[src/rtl/argmax_pkg.sv]
// -----------------------------------------------------------------------------
// argmax_pkg
// Shared types and constant helpers for the argmax classifier result stage.
//   state_t  : controller states (IDLE, ISSUE, DRAIN, DONE)
//   clog2    : ceiling log2, used for counter and index widths
//   most_neg : most-negative two's-complement value of a given width; it is
//              the starting value of the running maximum
// -----------------------------------------------------------------------------
package argmax_pkg;

  typedef enum logic [1:0] {
    IDLE  = 2'd0,
    ISSUE = 2'd1,
    DRAIN = 2'd2,
    DONE  = 2'd3
  } state_t;

  function automatic int clog2(input int v);
    int r;
    r = 0;
    for (int i = 0; i < 31; i++) begin
      if ((1 << i) < v) r = i + 1;
    end
    return r;
  endfunction

  // Returned 64 bits wide; callers keep the low dw bits.
  function automatic longint most_neg(input int dw);
    return -(longint'(1) << (dw - 1));
  endfunction

endpackage

[src/rtl/argmax_result_if.sv]
// -----------------------------------------------------------------------------
// argmax_result_if
// Bundles the controller handshake and the pixel-memory read port of the
// argmax result stage.
//   enable        : level start/hold from the top-level controller
//   memstartp     : address of the first score word
//   qp            : memory read data, lane k at [(VALS_PER_WORD-k)*DATA_W-1 -: DATA_W]
//   read_addressp : memory read address
//   re            : memory read enable
//   RESULT        : winning class index
//   STOP          : done flag
//   MAXVAL        : winning score (only when ARGMAX_MAXVAL_EN is defined)
// Modports: master = controller/memory side, slave = argmax block.
// -----------------------------------------------------------------------------
interface argmax_result_if
  import argmax_pkg::*;
#(
  parameter int DATA_W        = 13,
  parameter int VALS_PER_WORD = 8,
  parameter int ADDR_W        = 13,
  parameter int CLASS_W       = clog2(10)
);

  logic                              enable;
  logic [ADDR_W-1:0]                 memstartp;
  logic [DATA_W*VALS_PER_WORD-1:0]   qp;
  logic [ADDR_W-1:0]                 read_addressp;
  logic                              re;
  logic [CLASS_W-1:0]                RESULT;
  logic                              STOP;
`ifdef ARGMAX_MAXVAL_EN
  logic signed [DATA_W-1:0]          MAXVAL;

  modport master (
    output enable, memstartp, qp,
    input  read_addressp, re, RESULT, STOP, MAXVAL
  );

  modport slave (
    input  enable, memstartp, qp,
    output read_addressp, re, RESULT, STOP, MAXVAL
  );
`else
  modport master (
    output enable, memstartp, qp,
    input  read_addressp, re, RESULT, STOP
  );

  modport slave (
    input  enable, memstartp, qp,
    output read_addressp, re, RESULT, STOP
  );
`endif

endinterface

[src/rtl/argmax_word_reduce.sv]
// -----------------------------------------------------------------------------
// argmax_word_reduce
// Combinational reduction of one packed score word to its local maximum.
// Lanes are scanned in ascending class order and a lane replaces the current
// best when it is >= (signed), so ties resolve to the higher lane.
// Ports:
//   i_word : packed scores, lane k at [(VALS_PER_WORD-k)*DATA_W-1 -: DATA_W]
//   i_base : class index of lane 0
//   i_mask : lane-valid mask (bit k set = lane k holds a real class)
//   o_max  : local maximum score
//   o_idx  : class index of o_max
// -----------------------------------------------------------------------------
module argmax_word_reduce #(
  parameter int DATA_W        = 13,
  parameter int VALS_PER_WORD = 8,
  parameter int IDX_W         = 4
) (
  input  logic [DATA_W*VALS_PER_WORD-1:0] i_word,
  input  logic [IDX_W-1:0]                i_base,
  input  logic [VALS_PER_WORD-1:0]        i_mask,
  output logic signed [DATA_W-1:0]        o_max,
  output logic [IDX_W-1:0]                o_idx
);

  logic signed [DATA_W-1:0] w_lane;
  logic                     w_found;

  always_comb begin
    o_max   = '0;
    o_idx   = i_base;
    w_lane  = '0;
    w_found = 1'b0;
    for (int k = 0; k < VALS_PER_WORD; k++) begin
      w_lane = i_word[(VALS_PER_WORD-k)*DATA_W-1 -: DATA_W];
      if (i_mask[k] && (!w_found || (w_lane >= o_max))) begin
        o_max   = w_lane;
        o_idx   = i_base + IDX_W'(k);
        w_found = 1'b1;
      end
    end
  end

endmodule

[src/rtl/argmax_result.sv]
// -----------------------------------------------------------------------------
// argmax_result
// Classifier result stage: reads NW = ceil(NUM_CLASSES/VALS_PER_WORD) packed
// score words starting at memstartp, merges each returning word into a running
// maximum and reports the winning class index on RESULT with STOP raised.
// Ports:
//   clk, rst_n : clock, asynchronous active-low reset
//   bus        : argmax_result_if slave (enable, memstartp, qp, read_addressp,
//                re, RESULT, STOP, and MAXVAL when enabled)
// Optional feature: define ARGMAX_MAXVAL_EN to expose the winning score on
// MAXVAL, registered together with RESULT.
// Timing: STOP rises NW + RD_LAT + 1 edges after the first edge with enable=1.
// -----------------------------------------------------------------------------
module argmax_result
  import argmax_pkg::*;
#(
  parameter int DATA_W        = 13,
  parameter int VALS_PER_WORD = 8,
  parameter int NUM_CLASSES   = 10,
  parameter int ADDR_W        = 13,
  parameter int RD_LAT        = 2,
  parameter int CLASS_W       = clog2(NUM_CLASSES)
) (
  input  logic           clk,
  input  logic           rst_n,
  argmax_result_if.slave bus
);

  localparam int     NW    = (NUM_CLASSES + VALS_PER_WORD - 1) / VALS_PER_WORD;
  localparam int     CNT_W = clog2(NW + 1);
  localparam longint MN64  = most_neg(DATA_W);
  localparam logic signed [DATA_W-1:0] MOST_NEG = MN64[DATA_W-1:0];
  localparam logic [CNT_W-1:0]         NW_C     = CNT_W'(NW);

  state_t                   r_state;
  state_t                   w_next;
  logic [ADDR_W-1:0]        r_addr;
  logic                     r_re;
  logic                     r_stop;
  logic [CLASS_W-1:0]       r_result;
  logic [CNT_W-1:0]         r_icnt;     // addresses issued
  logic [CNT_W-1:0]         r_vcnt;     // words merged
  logic                     r_new;      // a fresh address is on the bus this cycle
  logic [RD_LAT-1:0]        r_vld;      // tags travelling with outstanding reads
  logic signed [DATA_W-1:0] r_best;
  logic [CLASS_W-1:0]       r_bidx;
`ifdef ARGMAX_MAXVAL_EN
  logic signed [DATA_W-1:0] r_maxval;
`endif

  logic [RD_LAT:0]          w_vld_in;
  logic                     w_qvld;
  logic [CLASS_W-1:0]       w_base;
  logic [VALS_PER_WORD-1:0] w_mask;
  logic signed [DATA_W-1:0] w_lmax;
  logic [CLASS_W-1:0]       w_lidx;
  logic                     w_take;

  // The top bit of the extended shift vector is the tag leaving the pipe,
  // i.e. qp carries a requested word this cycle.
  assign w_vld_in = {r_vld, r_new};
  assign w_qvld   = w_vld_in[RD_LAT];

  // Lanes past the last class in the final word are masked off.
  always_comb begin
    w_mask = '0;
    for (int k = 0; k < VALS_PER_WORD; k++) begin
      w_mask[k] = ((int'(r_vcnt) * VALS_PER_WORD + k) < NUM_CLASSES);
    end
  end

  assign w_base = CLASS_W'(int'(r_vcnt) * VALS_PER_WORD);

  argmax_word_reduce #(
    .DATA_W        (DATA_W),
    .VALS_PER_WORD (VALS_PER_WORD),
    .IDX_W         (CLASS_W)
  ) u_reduce (
    .i_word (bus.qp),
    .i_base (w_base),
    .i_mask (w_mask),
    .o_max  (w_lmax),
    .o_idx  (w_lidx)
  );

  // Later words hold higher classes, so >= keeps the higher-index tie winner.
  assign w_take = (w_lmax >= r_best);

  always_ff @(posedge clk or negedge rst_n) begin
    if (!rst_n) r_state <= IDLE;
    else        r_state <= w_next;
  end

  always_comb begin
    w_next = r_state;
    case (r_state)
      IDLE:    if (bus.enable) w_next = ISSUE;
      ISSUE:   if (!bus.enable) w_next = IDLE;
               else if (r_icnt == NW_C) w_next = DRAIN;
      DRAIN:   if (!bus.enable) w_next = IDLE;
               else if (r_vcnt == NW_C) w_next = DONE;
      DONE:    if (!bus.enable) w_next = IDLE;
      default: w_next = IDLE;
    endcase
  end

  always_ff @(posedge clk or negedge rst_n) begin
    if (!rst_n) begin
      r_addr   <= '0;
      r_re     <= 1'b0;
      r_stop   <= 1'b0;
      r_result <= '0;
      r_icnt   <= '0;
      r_vcnt   <= '0;
      r_new    <= 1'b0;
      r_vld    <= '0;
      r_best   <= '0;
      r_bidx   <= '0;
`ifdef ARGMAX_MAXVAL_EN
      r_maxval <= '0;
`endif
    end else begin
      r_new <= 1'b0;
      r_vld <= w_vld_in[RD_LAT-1:0];
      case (r_state)
        IDLE: begin
          if (bus.enable) begin
            r_addr <= bus.memstartp;
            r_re   <= 1'b1;
            r_stop <= 1'b0;
            r_best <= MOST_NEG;
            r_bidx <= '0;
            r_icnt <= CNT_W'(1);
            r_vcnt <= '0;
            r_new  <= 1'b1;
          end
        end
        ISSUE, DRAIN: begin
          if (!bus.enable) begin
            // Abort: drop outstanding tags so nothing merges later.
            r_re   <= 1'b0;
            r_stop <= 1'b0;
            r_vld  <= '0;
          end else begin
            if ((r_state == ISSUE) && (r_icnt != NW_C)) begin
              r_addr <= r_addr + ADDR_W'(1);
              r_icnt <= r_icnt + CNT_W'(1);
              r_new  <= 1'b1;
            end
            if (w_qvld) begin
              if (w_take) begin
                r_best <= w_lmax;
                r_bidx <= w_lidx;
              end
              r_vcnt <= r_vcnt + CNT_W'(1);
            end
            if ((r_state == DRAIN) && (r_vcnt == NW_C)) begin
              r_stop   <= 1'b1;
              r_re     <= 1'b0;
              r_result <= r_bidx;
`ifdef ARGMAX_MAXVAL_EN
              r_maxval <= r_best;
`endif
            end
          end
        end
        DONE: begin
          if (!bus.enable) r_stop <= 1'b0;
        end
        default: ;
      endcase
    end
  end

  assign bus.read_addressp = r_addr;
  assign bus.re            = r_re;
  assign bus.RESULT        = r_result;
  assign bus.STOP          = r_stop;
`ifdef ARGMAX_MAXVAL_EN
  assign bus.MAXVAL        = r_maxval;
`endif

endmodule

[src/flat_wrapper.sv]
// flat-port wrapper written by rule: the top's interface ports become plain ports
module argmax_result_flat import argmax_pkg::*;
#(
  parameter int DATA_W        = 13,
  parameter int VALS_PER_WORD = 8,
  parameter int NUM_CLASSES   = 10,
  parameter int ADDR_W        = 13,
  parameter int RD_LAT        = 2,
  parameter int CLASS_W       = clog2(NUM_CLASSES)
)
  (clk, rst_n, bus_enable, bus_memstartp, bus_qp, bus_read_addressp, bus_re, bus_RESULT, bus_STOP);
  argmax_result_if #(.DATA_W(DATA_W), .VALS_PER_WORD(VALS_PER_WORD), .ADDR_W(ADDR_W), .CLASS_W(CLASS_W)) bus_i ();
  input  logic clk;
  input  logic rst_n;
  input wire logic [$bits(bus_i.enable)-1:0] bus_enable;
  input wire logic [$bits(bus_i.memstartp)-1:0] bus_memstartp;
  input wire logic [$bits(bus_i.qp)-1:0] bus_qp;
  output wire logic [$bits(bus_i.read_addressp)-1:0] bus_read_addressp;
  output wire logic [$bits(bus_i.re)-1:0] bus_re;
  output wire logic [$bits(bus_i.RESULT)-1:0] bus_RESULT;
  output wire logic [$bits(bus_i.STOP)-1:0] bus_STOP;
  assign bus_i.enable = bus_enable;
  assign bus_i.memstartp = bus_memstartp;
  assign bus_i.qp = bus_qp;
  assign bus_read_addressp = bus_i.read_addressp;
  assign bus_re = bus_i.re;
  assign bus_RESULT = bus_i.RESULT;
  assign bus_STOP = bus_i.STOP;
  argmax_result #(.DATA_W(DATA_W), .VALS_PER_WORD(VALS_PER_WORD), .NUM_CLASSES(NUM_CLASSES), .ADDR_W(ADDR_W), .RD_LAT(RD_LAT), .CLASS_W(CLASS_W)) u_core (.clk(clk), .rst_n(rst_n), .bus(bus_i));
endmodule
[config.mk]
export PLATFORM = ihp-sg13g2
export DESIGN_NAME = argmax_result_flat
export DESIGN_NICKNAME = d
export VERILOG_FILES = /design/src/rtl/argmax_pkg.sv /design/src/rtl/argmax_result_if.sv /design/src/rtl/argmax_word_reduce.sv /design/src/rtl/argmax_result.sv /design/src/flat_wrapper.sv
export SDC_FILE = /design/constraint.sdc
export NUM_CORES = 1
export LEC_CHECK = 0
export ABC_AREA = 1
export BUFFER_PORTS_ARGS = -buffer_cell sg13g2_buf_2
export CAP_MARGIN = 25
export CORE_ASPECT_RATIO = 1.75
export CORE_MARGIN = 24
export CORE_UTILIZATION = 52
export CTS_CLUSTER_DIAMETER = 120
export DETAILED_ROUTE_END_ITERATION = 8
export GPL_TIMING_DRIVEN = 1
export PLACE_DENSITY = 0.81
export SLEW_MARGIN = 20
export SYNTH_ARGS = -nofsm -noshare
export SYNTH_HDL_FRONTEND = slang
export SYNTH_SLANG_ARGS = --single-unit
[constraint.sdc]
create_clock -name clk -period 23.4 [get_ports clk]
set_input_delay 3.51 -clock clk [delete_from_list [all_inputs] [get_ports clk]]
set_output_delay 3.51 -clock clk [all_outputs]
set_load 0.01 [all_outputs]
==> run metrics, run 1 <==
Post-synth top flop=dfrbpq_1; Max VDD drop=~0.70 mV; remaining global-route overflow=0; Final Hold Vio Count=0; Final Critical Period=about 13000 ps; drt wl/cell=21.75 µm; sequential share of the synthesized area=0.2128; worst hold path type=reg -> reg; Peak Freq=0.07948 GHz; Die W=~150 µm; syn avg cell area=11.12 µm²; # DRC=0; Crit. End Element=flop; # Taps=0; Synth area leader=dfrbpq_1; Layout Cells excl Fill=approximately 1100; largest net degree at the start of global routing=9; Initial Utilization=0.5359; Worst-Skew Late Latency=between 150 and 200 ps; Post-Place Cell Area=roughly 11000 µm²; P_leak=about 530 nW; H-tree Lvls=3; placed wire-length estimate=about 21000 µm; arrival time at the worst endpoint=between 10000 and 15000 ps; Syn Inst Count=approximately 930; CTS buffer count=9; clock tree root driver cell=buf_8; HP Start=u_core.r_new; RSZ-0062 raised after global routing=false; row count=48; mapped cell area=10360 µm²; number of diodes=0; slew of the pin with the lowest slew margin=between 300 and 400 ps; max-fanout violation count=0; CTS tree=done; antenna viol nets, final=0; Tcrit/Tclk final=0.5377; die height=about 230 µm; GPL Wtd Cong=~0.57; number of DRC markers in iteration 0=403; top-count cell post-synth=nand2_1; Buffers on Ports=~140; die area=approximately 36000 µm²; cts repair resizes=0; Setup crit start=bus_qp[91]; Setup TNS=0 ps; vias in the first global route=roughly 6000; Setup Buffers After CTS=0; synth unique cells=35; All-Layer GR Usage=0.08828; Worst slew margin=0.8721; Vias=around 6200; most common library cells after synthesis=nand2_1, inv_1, nor2_1; Setup crit start kind=input port; deepest clock path buffer count=2; Final Cell Area=between 10000 and 15000 µm²; antenna violations before repair=0; # hold bufs at CTS=0; Syn Nets=1052; Worst Hold Margin=roughly 260 ps; setup violators final=0; placed cells=1084; Final nets=roughly 1200; Clock transition at path regs=approximately 30 ps; CORE AREA=slightly below 20000 µm²; Worst Clk Skew=3.103 ps; Ys Warns=1; clk sinks=45; #FFs+latches synth=45; TritonRoute pass-1 iters=6; crit-path max cell delay=around 260 ps; Setup CP Type=in -> reg; Ports=between 100 and 150; Layout area overhead=10.33%; share of cells above drive strength 1=0.2646; PwrDens=between 50 and 60 nW/µm²; status=finished clean; Synth top area share=0.2128; Crit path top cell by count=nand2_2; final wirelength=approximately 24000 µm; Worst path slowest cell=buf_1; first-pass GRT wire length=approximately 37000 µm; Max-Cap Viols=0; via/cell ratio=around 5.6; max-slew violation count=0; WP data required=~23000 ps; post-place setup slack=~11000 ps; post-route worst setup slack=around 11000 ps; top cells by area, synth=dfrbpq_1, nand2_1, nand2_2, nor2_1, o21ai_1; largest fanout on the critical path=8; Worst R2R Start=u_core.r_vcnt[1]
==> kinds of logic (layout without fill, tap and decap cells) <==
group                     Yosys count  count (layout)  synth area share
AOI/OAI and AO/OA                 175             175            0.1654
muxes                               4               4          0.007005
DFF                                45              45            0.2128
xor gates and xnor gates            9               9           0.01261
and+or+nand+nor                   545             545            0.4635
buffers and inverters             154             318            0.1387
==> final timing paths <==
check                                             to  slack [ps]  cells after the start
worst max-delay path                u_core.r_best[6]       10820                    114
worst min-delay path                 u_core.r_vld[0]         260                      2
worst max register to register      u_core.r_best[6]       13590                    115
worst min register to register       u_core.r_vld[0]         260                      2
max in group asynchronous           u_core.r_best[9]       19310                      3
min in group asynchronous       u_core.bus.RESULT[3]        3570                      1
==> through the flow <==
| stage | total power [mW] | util |
|---|---|---|
| floorplan | 0.5293 | - |
| global placement | 0.5826 | 0.5795 |
| detailed placement | 0.5900 | 0.5795 |
| CTS | 0.6398 | 0.5913 |
| global route | 0.7023 | 0.5913 |
| finish | 0.6408 | 0.5913 |
==> placed cells by master (no fill, tap or decap), drive strengths merged <==
cell / count
nand2: 278
buf: 192
inv: 126
nor2: 122
o21ai: 81
nand3: 59
a21oi: 54
dfrbpq: 45
a22oi: 29
nor3: 19
and2: 15
nor2b: 15
nand2b: 15
a21o: 10
xnor2: 7
nor4: 7
nand4: 6
or2: 4
nand3b: 4
mux2: 4
xor2: 2
and3: 1
a221oi: 1
==> flip-flops by register name, indices dropped and copies added, names as in the netlist <==
signal	flops
u_core.r_new	1
u_core.bus.re	1
u_core.bus.read_addressp	13
u_core.r_vcnt	2
u_core.bus.STOP	1
u_core.bus.RESULT	4
u_core.r_vld	2
u_core.r_best	13
u_core.r_state	2
u_core.r_icnt	2
u_core.r_bidx	4
==> routing by layer <==
layer,vias up,wire (µm),GRT usage
Metal1,3355,-,-
Metal3,184,9619,0.1280
Metal2,2643,13170,0.2355
Metal4,0,1042,0.001750
Metal5,-,0,0
==> cell type report <==
cell class                      count  area (µm²)
Multi-Input combinational cell    733        6721
Inverter                          123       700.4
Fill cell                        1207        7902
Clock buffer                        9       212.3
Sequential cell                    45        2205
Clock inverter                      3       16.33
Timing Repair Buffer              183        1579
==> worst max-delay path, delay by kind of cell <==
| kind | cells | cell delay (ps) |
|---|---|---|
| AO/OA/AOI/OAI | 9 | 1050 |
| buffers and inverters | 18 | 2560 |
| AND/OR/NAND/NOR | 87 | 5410 |
==> report_power, final <==
part | internal (mW) | switching, mW
combinational | 0.156 | 0.273
clock | 0.0286 | 0.0191
sequential | 0.149 | 0.0149
No activity file was read; power rests on OpenSTA's default activity.
==> inputs of run 2 (changes only) <==
--- a/config.mk
+++ b/config.mk
@@ -5,7 +5,7 @@
 export SDC_FILE = /design/constraint.sdc
 export NUM_CORES = 1
 export LEC_CHECK = 0
-export ABC_AREA = 1
+export ABC_AREA = 0
 export BUFFER_PORTS_ARGS = -buffer_cell sg13g2_buf_2
 export CAP_MARGIN = 25
 export CORE_ASPECT_RATIO = 1.75
@@ -14,7 +14,7 @@
 export CTS_CLUSTER_DIAMETER = 120
 export DETAILED_ROUTE_END_ITERATION = 8
 export GPL_TIMING_DRIVEN = 1
-export PLACE_DENSITY = 0.81
+export PLACE_DENSITY = 0.78
 export SLEW_MARGIN = 20
 export SYNTH_ARGS = -nofsm -noshare
 export SYNTH_HDL_FRONTEND = slang
==> constraint.sdc (replaced) <==
create_clock -name clk -period 12.15 [get_ports clk]
set_input_delay 1.8225 -clock clk [delete_from_list [all_inputs] [get_ports clk]]
set_output_delay 1.8225 -clock clk [all_outputs]
set_load 0.01 [all_outputs]
==> run 2 against run 1 <==
- final cell count grew 28%
- sequential power grew 88%
- area after synthesis grew 37%
- via count grew 62%
- non-clock buffer count grew 45
- clock power grew 90%
- count of clock-buffer cells in the layout is the same
- worst setup slack lost 10000 ps
- synthesized cell count grew 36%
- total power grew 150%
- largest cell class unchanged
- largest power group unchanged
==> run metrics, run 2 <==
Final Critical Period=roughly 11000 ps; Syn Inst Count=1269 (+36%); post-place setup slack=701.9 ps (-10050 ps); Layout Cells excl Fill=1401 (+28%); sequential share of the synthesized area=0.1557 (-0.05710); synth unique cells=38 (+8.6%); largest net degree at the start of global routing=9 (unchanged); worst path buffer plus inverter count=16 (-2); status=finished clean; Reg2Reg Depth=52 (-55%); share of cells above drive strength 1=0.1178 (-0.1468); Worst slew margin=0.7876 (-0.08452); Die W=172.8 µm (+12%); TritonRoute pass-1 iters=4 (-2); Ports=139 (unchanged); Setup crit start kind=input port; number of DRC markers in iteration 0=975 (+140%); CP endpoint=u_core.r_best[10]; Vias=10009 (+62%); Setup CP Type=in -> reg; most common library cells after synthesis=o21ai_1, inv_1, a21oi_1; # hold bufs at CTS=0 (unchanged); Worst path slowest cell=a221oi_1; max-fanout violation count=0 (unchanged); routed length on Metal3=13880 µm (+44%); PwrDens=104.0 nW/µm² (+85%); WL Metal2=19140 µm (+45%); Crit. End Element=flop; Setup TNS=0 ps (unchanged); syn avg cell area=11.16 µm² (+0.39%); Max-Cap Viols=0 (unchanged); Buffers on Ports=138 (unchanged); GPL Wtd Cong=0.6012 (+4.8%); Levels on crit path=53 (-54%); Initial Utilization=0.5288 (-0.007188); clk sinks=45 (unchanged); Worst path top cell family by delay=compound AO/OA/AOI/OAI gates; commonest non-fill, non-tap cell in the layout=o21ai_1; Worst R2R Start=u_core.r_vcnt[1]; setup violators final=0 (unchanged); die area=46010 µm² (+27%); number of diodes=0 (unchanged); die height=266.3 µm (+13%); Final nets=1520 (+25%); vias in the first global route=8693 (+45%); CTS buffer count=9 (unchanged); deepest clock path buffer count=2 (unchanged); P_leak=776.6 nW (+46%); Final Hold Vio Count=0 (unchanged); CORE AREA=26790 µm² (+39%); first-pass GRT wire length=57620 µm (+55%); Metal4 Wirelength=5393 µm (+420%); Tcrit/Tclk final=0.9293; r2r setup slk=2050 ps (-11540 ps); mapped cell area=14160 µm² (+37%); Worst-Skew Late Latency=170 ps (about the same); RSZ-0062 raised after global routing=false; H-tree Lvls=3 (unchanged); top-count cell post-synth=o21ai_1; #FFs+latches synth=45 (unchanged); clock tree root driver cell=buf_8; row count=57 (+19%); Setup crit start=bus_qp[89]; Max VDD drop=3.399 mV (+380%); post-route worst setup slack=859.1 ps (-9959 ps); r2r endpoint=u_core.r_best[10]; via/cell ratio=7.144 (+27%); final wirelength=38410 µm (+61%); max-slew violation count=0 (unchanged); Synth top area share=0.1557 (-0.05710); Layout area overhead=7.354%; Crit path top cell by count=buf_1; placed wire-length estimate=33100 µm (+57%); largest fanout on the critical path=8 (unchanged); Post-synth top flop=dfrbpq_1; antenna violations before repair=0 (unchanged); Ys Warns=1 (unchanged); final core area utilization=0.5676 (-0.02368); WP data required=12180 ps (-11270 ps); Syn Nets=1389 (+32%); Clock transition at path regs=30 ps (about the same); top cells by area, synth=dfrbpq_1, o21ai_1, mux2_1, a21oi_1, nor2_1; Worst Clk Skew=3.058 ps (-0.04537 ps); Worst Hold Margin=264.4 ps (+5.664 ps); Synth area leader=dfrbpq_1; Peak Freq=about 0.09 GHz; # Taps=0 (unchanged); arrival time at the worst endpoint=11320 ps (-1310 ps); # DRC=0 (unchanged); slew of the pin with the lowest slew margin=532.7 ps (+211.9 ps); CTS tree=done; antenna viol nets, final=0 (unchanged); remaining global-route overflow=0 (unchanged); worst hold path type=reg -> reg; crit-path max cell delay=470 ps (+210 ps); drt wl/cell=27.42 µm (+26%); All-Layer GR Usage=0.1080 (+0.01970); placed cells=1382 (+27%); most frequent cells in the layout=o21ai_1, buf_2, inv_1
run 2: cell types whose count changed in the layout (fill, tap and decap cells not counted), moves of 22 or more:
cell	previous run	this run
nand2_2	101	4
nand4_1	6	28
buf_1	45	90
o21ai_1	81	156
nand2b_1	14	39
a22oi_1	29	54
nor3_1	12	40
a21oi_1	48	107
a221oi_1	1	45
nand2_1	177	100
mux2_1	4	55
a21o_1	10	42
run 2: layout make-up:
class | instances | area, µm²
Fill cell | 1652 | 11580
Multi-Input combinational cell | 1001 | 10240
Sequential cell | 45 | 2205
Timing Repair Buffer | 228 | 1905
Inverter | 115 | 631.4
Clock buffer | 9 | 212.3
Clock inverter | 3 | 16.33
run 2: worst min path at each step:
stage	from	depth (start not counted)	end
after detailed placement	u_core.r_new	1	u_core.r_vld[0]
after global routing	u_core.r_vld[0]	1	u_core.r_vld[1]
after floorplan	u_core.r_new	1	u_core.r_vld[0]
after CTS	u_core.r_new	1	u_core.r_vld[0]
final	u_core.r_vld[0]	1	u_core.r_vld[1]
after global placement	u_core.r_vld[0]	1	u_core.r_vld[1]
run 2: worst register-to-register path: cells and delay by family (launching register included):
| kind | cells | stage delay, ps |
|---|---|---|
| xor gates and xnor gates | 1 | 100 |
| buffers and inverters | 15 | 2890 |
| muxes | 2 | 420 |
| DFF | 1 | 270 |
| and+or+nand+nor | 15 | 2650 |
| AOI/OAI and AO/OA | 19 | 3630 |
run 2: cells by family (layout without fill, tap and decap cells):
family                 count (synthesis)  count (layout)  synth area share
XOR/XNOR                              15              15           0.01538
flip-flops                            45              45            0.1557
buffers and inverters                223             355            0.1225
multiplexers                          57              57           0.07329
AND/OR/NAND/NOR                      522             522            0.3365
AO/OA/AOI/OAI                        407             407            0.2967
run 2: what timing repair did:
item                                    4_1_cts  5_1_grt
resized for setup                             0        1
endpoints found under the setup margin        0       17
hold endpoints to repair                      0        0
setup buffers                                 0        7
run 2: through the flow:
stage          cell area [µm²]  power [mW]
2_1_floorplan            14160       1.248
3_3_place_gp             14910       1.431
3_5_place_dp             14910       1.457
4_1_cts                  15140       1.552
5_1_grt                  15200       1.705
6_report                 15200       1.581
run 2: where the power goes:
| group | total [mW] | internal (mW) | switching, mW |
|---|---|---|---|
| Combinational | 1.18 | 0.474 | 0.706 |
| Sequential | 0.309 | 0.279 | 0.0297 |
| Clock | 0.0916 | 0.0551 | 0.0359 |
| Total | 1.58 | 0.808 | 0.772 |
run 2: metal layers:
metal / global-route usage / up-vias / share of wire
Metal2: 0.3023 / 4477 / 0.50
Metal4: 0.01444 / 2 / 0.14
Metal5: 0 / - / 0.00013
Metal1: - / 4809 / -
Metal3: 0.1347 / 721 / 0.36
==> inputs of run 3 (changes only) <==
--- a/config.mk
+++ b/config.mk
@@ -8,13 +8,16 @@
 export ABC_AREA = 0
 export BUFFER_PORTS_ARGS = -buffer_cell sg13g2_buf_2
 export CAP_MARGIN = 25
+export CELL_PAD_IN_SITES_DETAIL_PLACEMENT = 0
+export CELL_PAD_IN_SITES_GLOBAL_PLACEMENT = 1
 export CORE_ASPECT_RATIO = 1.75
 export CORE_MARGIN = 24
-export CORE_UTILIZATION = 52
+export CORE_UTILIZATION = 45
+export CTS_BUF_LIST = sg13g2_buf_8
 export CTS_CLUSTER_DIAMETER = 120
 export DETAILED_ROUTE_END_ITERATION = 8
 export GPL_TIMING_DRIVEN = 1
-export PLACE_DENSITY = 0.78
+export PLACE_DENSITY = 0.89
 export SLEW_MARGIN = 20
 export SYNTH_ARGS = -nofsm -noshare
 export SYNTH_HDL_FRONTEND = slang
==> run 3 against run 2 <==
- hold slack better by 2.3 ps
- first-iteration DRC count decreased by 30%
- via count down 4.0%
- global-route usage shrank 1.2 points
- non-clock buffer count shrank 11
- combinational power barely moved
- sequential share of layout area up 0.087 points
- core utilization decreased by 7.8 points
- critical path depth grew 3
- design area down 0.60%
- sequential power barely moved
- register-to-register slack gained 460 ps
- critical endpoint is now u_core.r_best[3]
- largest power group unchanged
==> run metrics, run 3 (synthesized netlist as in run 2, its figures left out) <==
Clock transition at path regs=30 ps (about the same); max-slew violation count=0 (unchanged); CTS buffer count=9 (unchanged); via/cell ratio=6.913 (-3.2%); final wirelength=38150 µm (-0.68%); slew of the pin with the lowest slew margin=493.1 ps (-39.63 ps); Final nets=1509 (-0.72%); Buffers on Ports=138 (unchanged); remaining global-route overflow=0 (unchanged); Vias=9609 (-4.0%); number of diodes=0 (unchanged); Reg2Reg Depth=55 (+5.8%); Peak Freq=0.09141 GHz (+3.2%); setup violators final=0 (unchanged); Worst R2R Start=u_core.r_vcnt[1]; Max VDD drop=2.355 mV (-31%); # hold bufs at CTS=0 (unchanged); H-tree Lvls=3 (unchanged); vias in the first global route=8965 (+3.1%); largest net degree at the start of global routing=9 (unchanged); Worst Clk Skew=2.952 ps (-0.1054 ps); CORE AREA=30880 µm² (+15%); first-pass GRT wire length=58720 µm (+1.9%); RSZ-0062 raised after global routing=false; number of DRC markers in iteration 0=678 (-30%); share of cells above drive strength 1=0.1180 (+0.0002126); Setup Buffers After CTS=0 (unchanged); Fill cells=2042 (+24%); CTS tree=done; row count=61 (+7.0%); r2r setup slk=2510 ps (+460 ps); Worst path slowest cell=a221oi_1; Layout area overhead=6.713%; PwrDens=104.0 nW/µm² (about the same); Setup TNS=0 ps (unchanged); drt wl/cell=27.45 µm (+0.10%); Tcrit/Tclk final=0.9004 (-0.02889); Die W=182.1 µm (+5.4%); GPL Wtd Cong=0.5951 (-1.0%); Worst-Skew Late Latency=170 ps (about the same); placed cells=1378 (-0.29%); antenna viol nets, final=0 (unchanged); antenna violations before repair=0 (unchanged); Crit. End Element=flop; crit-path max cell delay=280 ps (-190 ps); # Taps=0 (unchanged); Layout Cells excl Fill=1390 (-0.79%); placed wire-length estimate=32830 µm (-0.80%); Setup CP Type=in -> reg; WP data required=12190 ps (about the same); status=finished clean; Initial Utilization=0.4587 (-0.07009); clock tree root driver cell=buf_8; HP Start=u_core.r_new; cts repair resizes=0 (unchanged); largest fanout on the critical path=8 (unchanged); commonest non-fill, non-tap cell in the layout=o21ai_1; worst hold path type=reg -> reg; TritonRoute pass-1 iters=5 (+1); r2r endpoint=u_core.r_best[3]; arrival time at the worst endpoint=10980 ps (-340 ps); die height=282.7 µm (+6.1%); die area=51480 µm² (+12%); Worst Hold End=u_core.r_vld[0]; Hold Path Stages=1 (unchanged); clk sinks=45 (unchanged); Crit path top cell by count=buf_1; # DRC=0 (unchanged); Worst slew margin=0.8034 (+0.01580); Max-Cap Viols=0 (unchanged); Final Hold Vio Count=0 (unchanged); max-fanout violation count=0 (unchanged); Setup crit start kind=input port; deepest clock path buffer count=2 (unchanged); All-Layer GR Usage=0.09643 (-0.01155); Ports=139 (unchanged); P_leak=1020 nW (+31%); Final Critical Period=10940 ps (-351.1 ps); most frequent cells in the layout=o21ai_1, buf_2, inv_1
run 3: changes by cell type in the layout (fill, tap and decap cells not counted), sizes merged:
cell | previous run | this run
buf | 237 | 226
run 3: layer usage:
metal   GRT usage  routed length (µm)  up-vias
Metal1          -                   -     4787
Metal2     0.2599               20230     4382
Metal3     0.1291               14600      440
Metal4    0.01265                3314        0
Metal5          0                   0        -
run 3: area by class of cell:
| type | instances | area, µm² | area share |
|---|---|---|---|
| Clock buffer | 9 | 212.3 | 0.01405 |
| Multi-Input combinational cell | 1001 | 10220 | 0.6765 |
| Inverter | 115 | 631.4 | 0.04178 |
| Sequential cell | 45 | 2205 | 0.1459 |
| Timing Repair Buffer | 217 | 1825 | 0.1208 |
| Clock inverter | 3 | 16.33 | 0.001080 |
run 3: metrics by stage:
step           setup slack [ps]  hold WS [ps]    util  instance area (µm²)  total power [mW]
4_1_cts                    1367         269.5  0.4895                15110             1.556
5_1_grt                   300.9         286.6  0.4895                15110             1.704
6_report                   1210         266.6  0.4895                15110             1.571
2_1_floorplan              4053         246.4       -                14160             1.248
3_5_place_dp               1194         254.2  0.4820                14890             1.461
3_3_place_gp               1590         254.1  0.4820                14890             1.444
run 3: how the worst max path moves through the flow:
stage	start	cells after the start	slack, ps	to
floorplan	bus_qp[95]	53	4050	u_core.r_bidx[3]
global placement	bus_qp[89]	56	1590	u_core.r_best[4]
detailed placement	bus_qp[89]	55	1190	u_core.r_best[3]
CTS	bus_qp[89]	55	1370	u_core.r_best[3]
global route	bus_qp[89]	55	300	u_core.r_best[3]
finish	bus_qp[89]	56	1210	u_core.r_best[3]
run 3: where the power goes:
group	internal, mW	total, mW	switching (mW)
registers	0.279	0.307	0.0283
logic	0.468	1.17	0.703
clock network	0.0551	0.0930	0.0370
run 3: worst max-delay path: cells and delay by family:
| family | cells | cell delay (ps) |
|---|---|---|
| xor gates and xnor gates | 1 | 100 |
| buffers and inverters | 18 | 3080 |
| AOI/OAI and AO/OA | 19 | 2800 |
| and+or+nand+nor | 15 | 2590 |
| muxes | 3 | 600 |
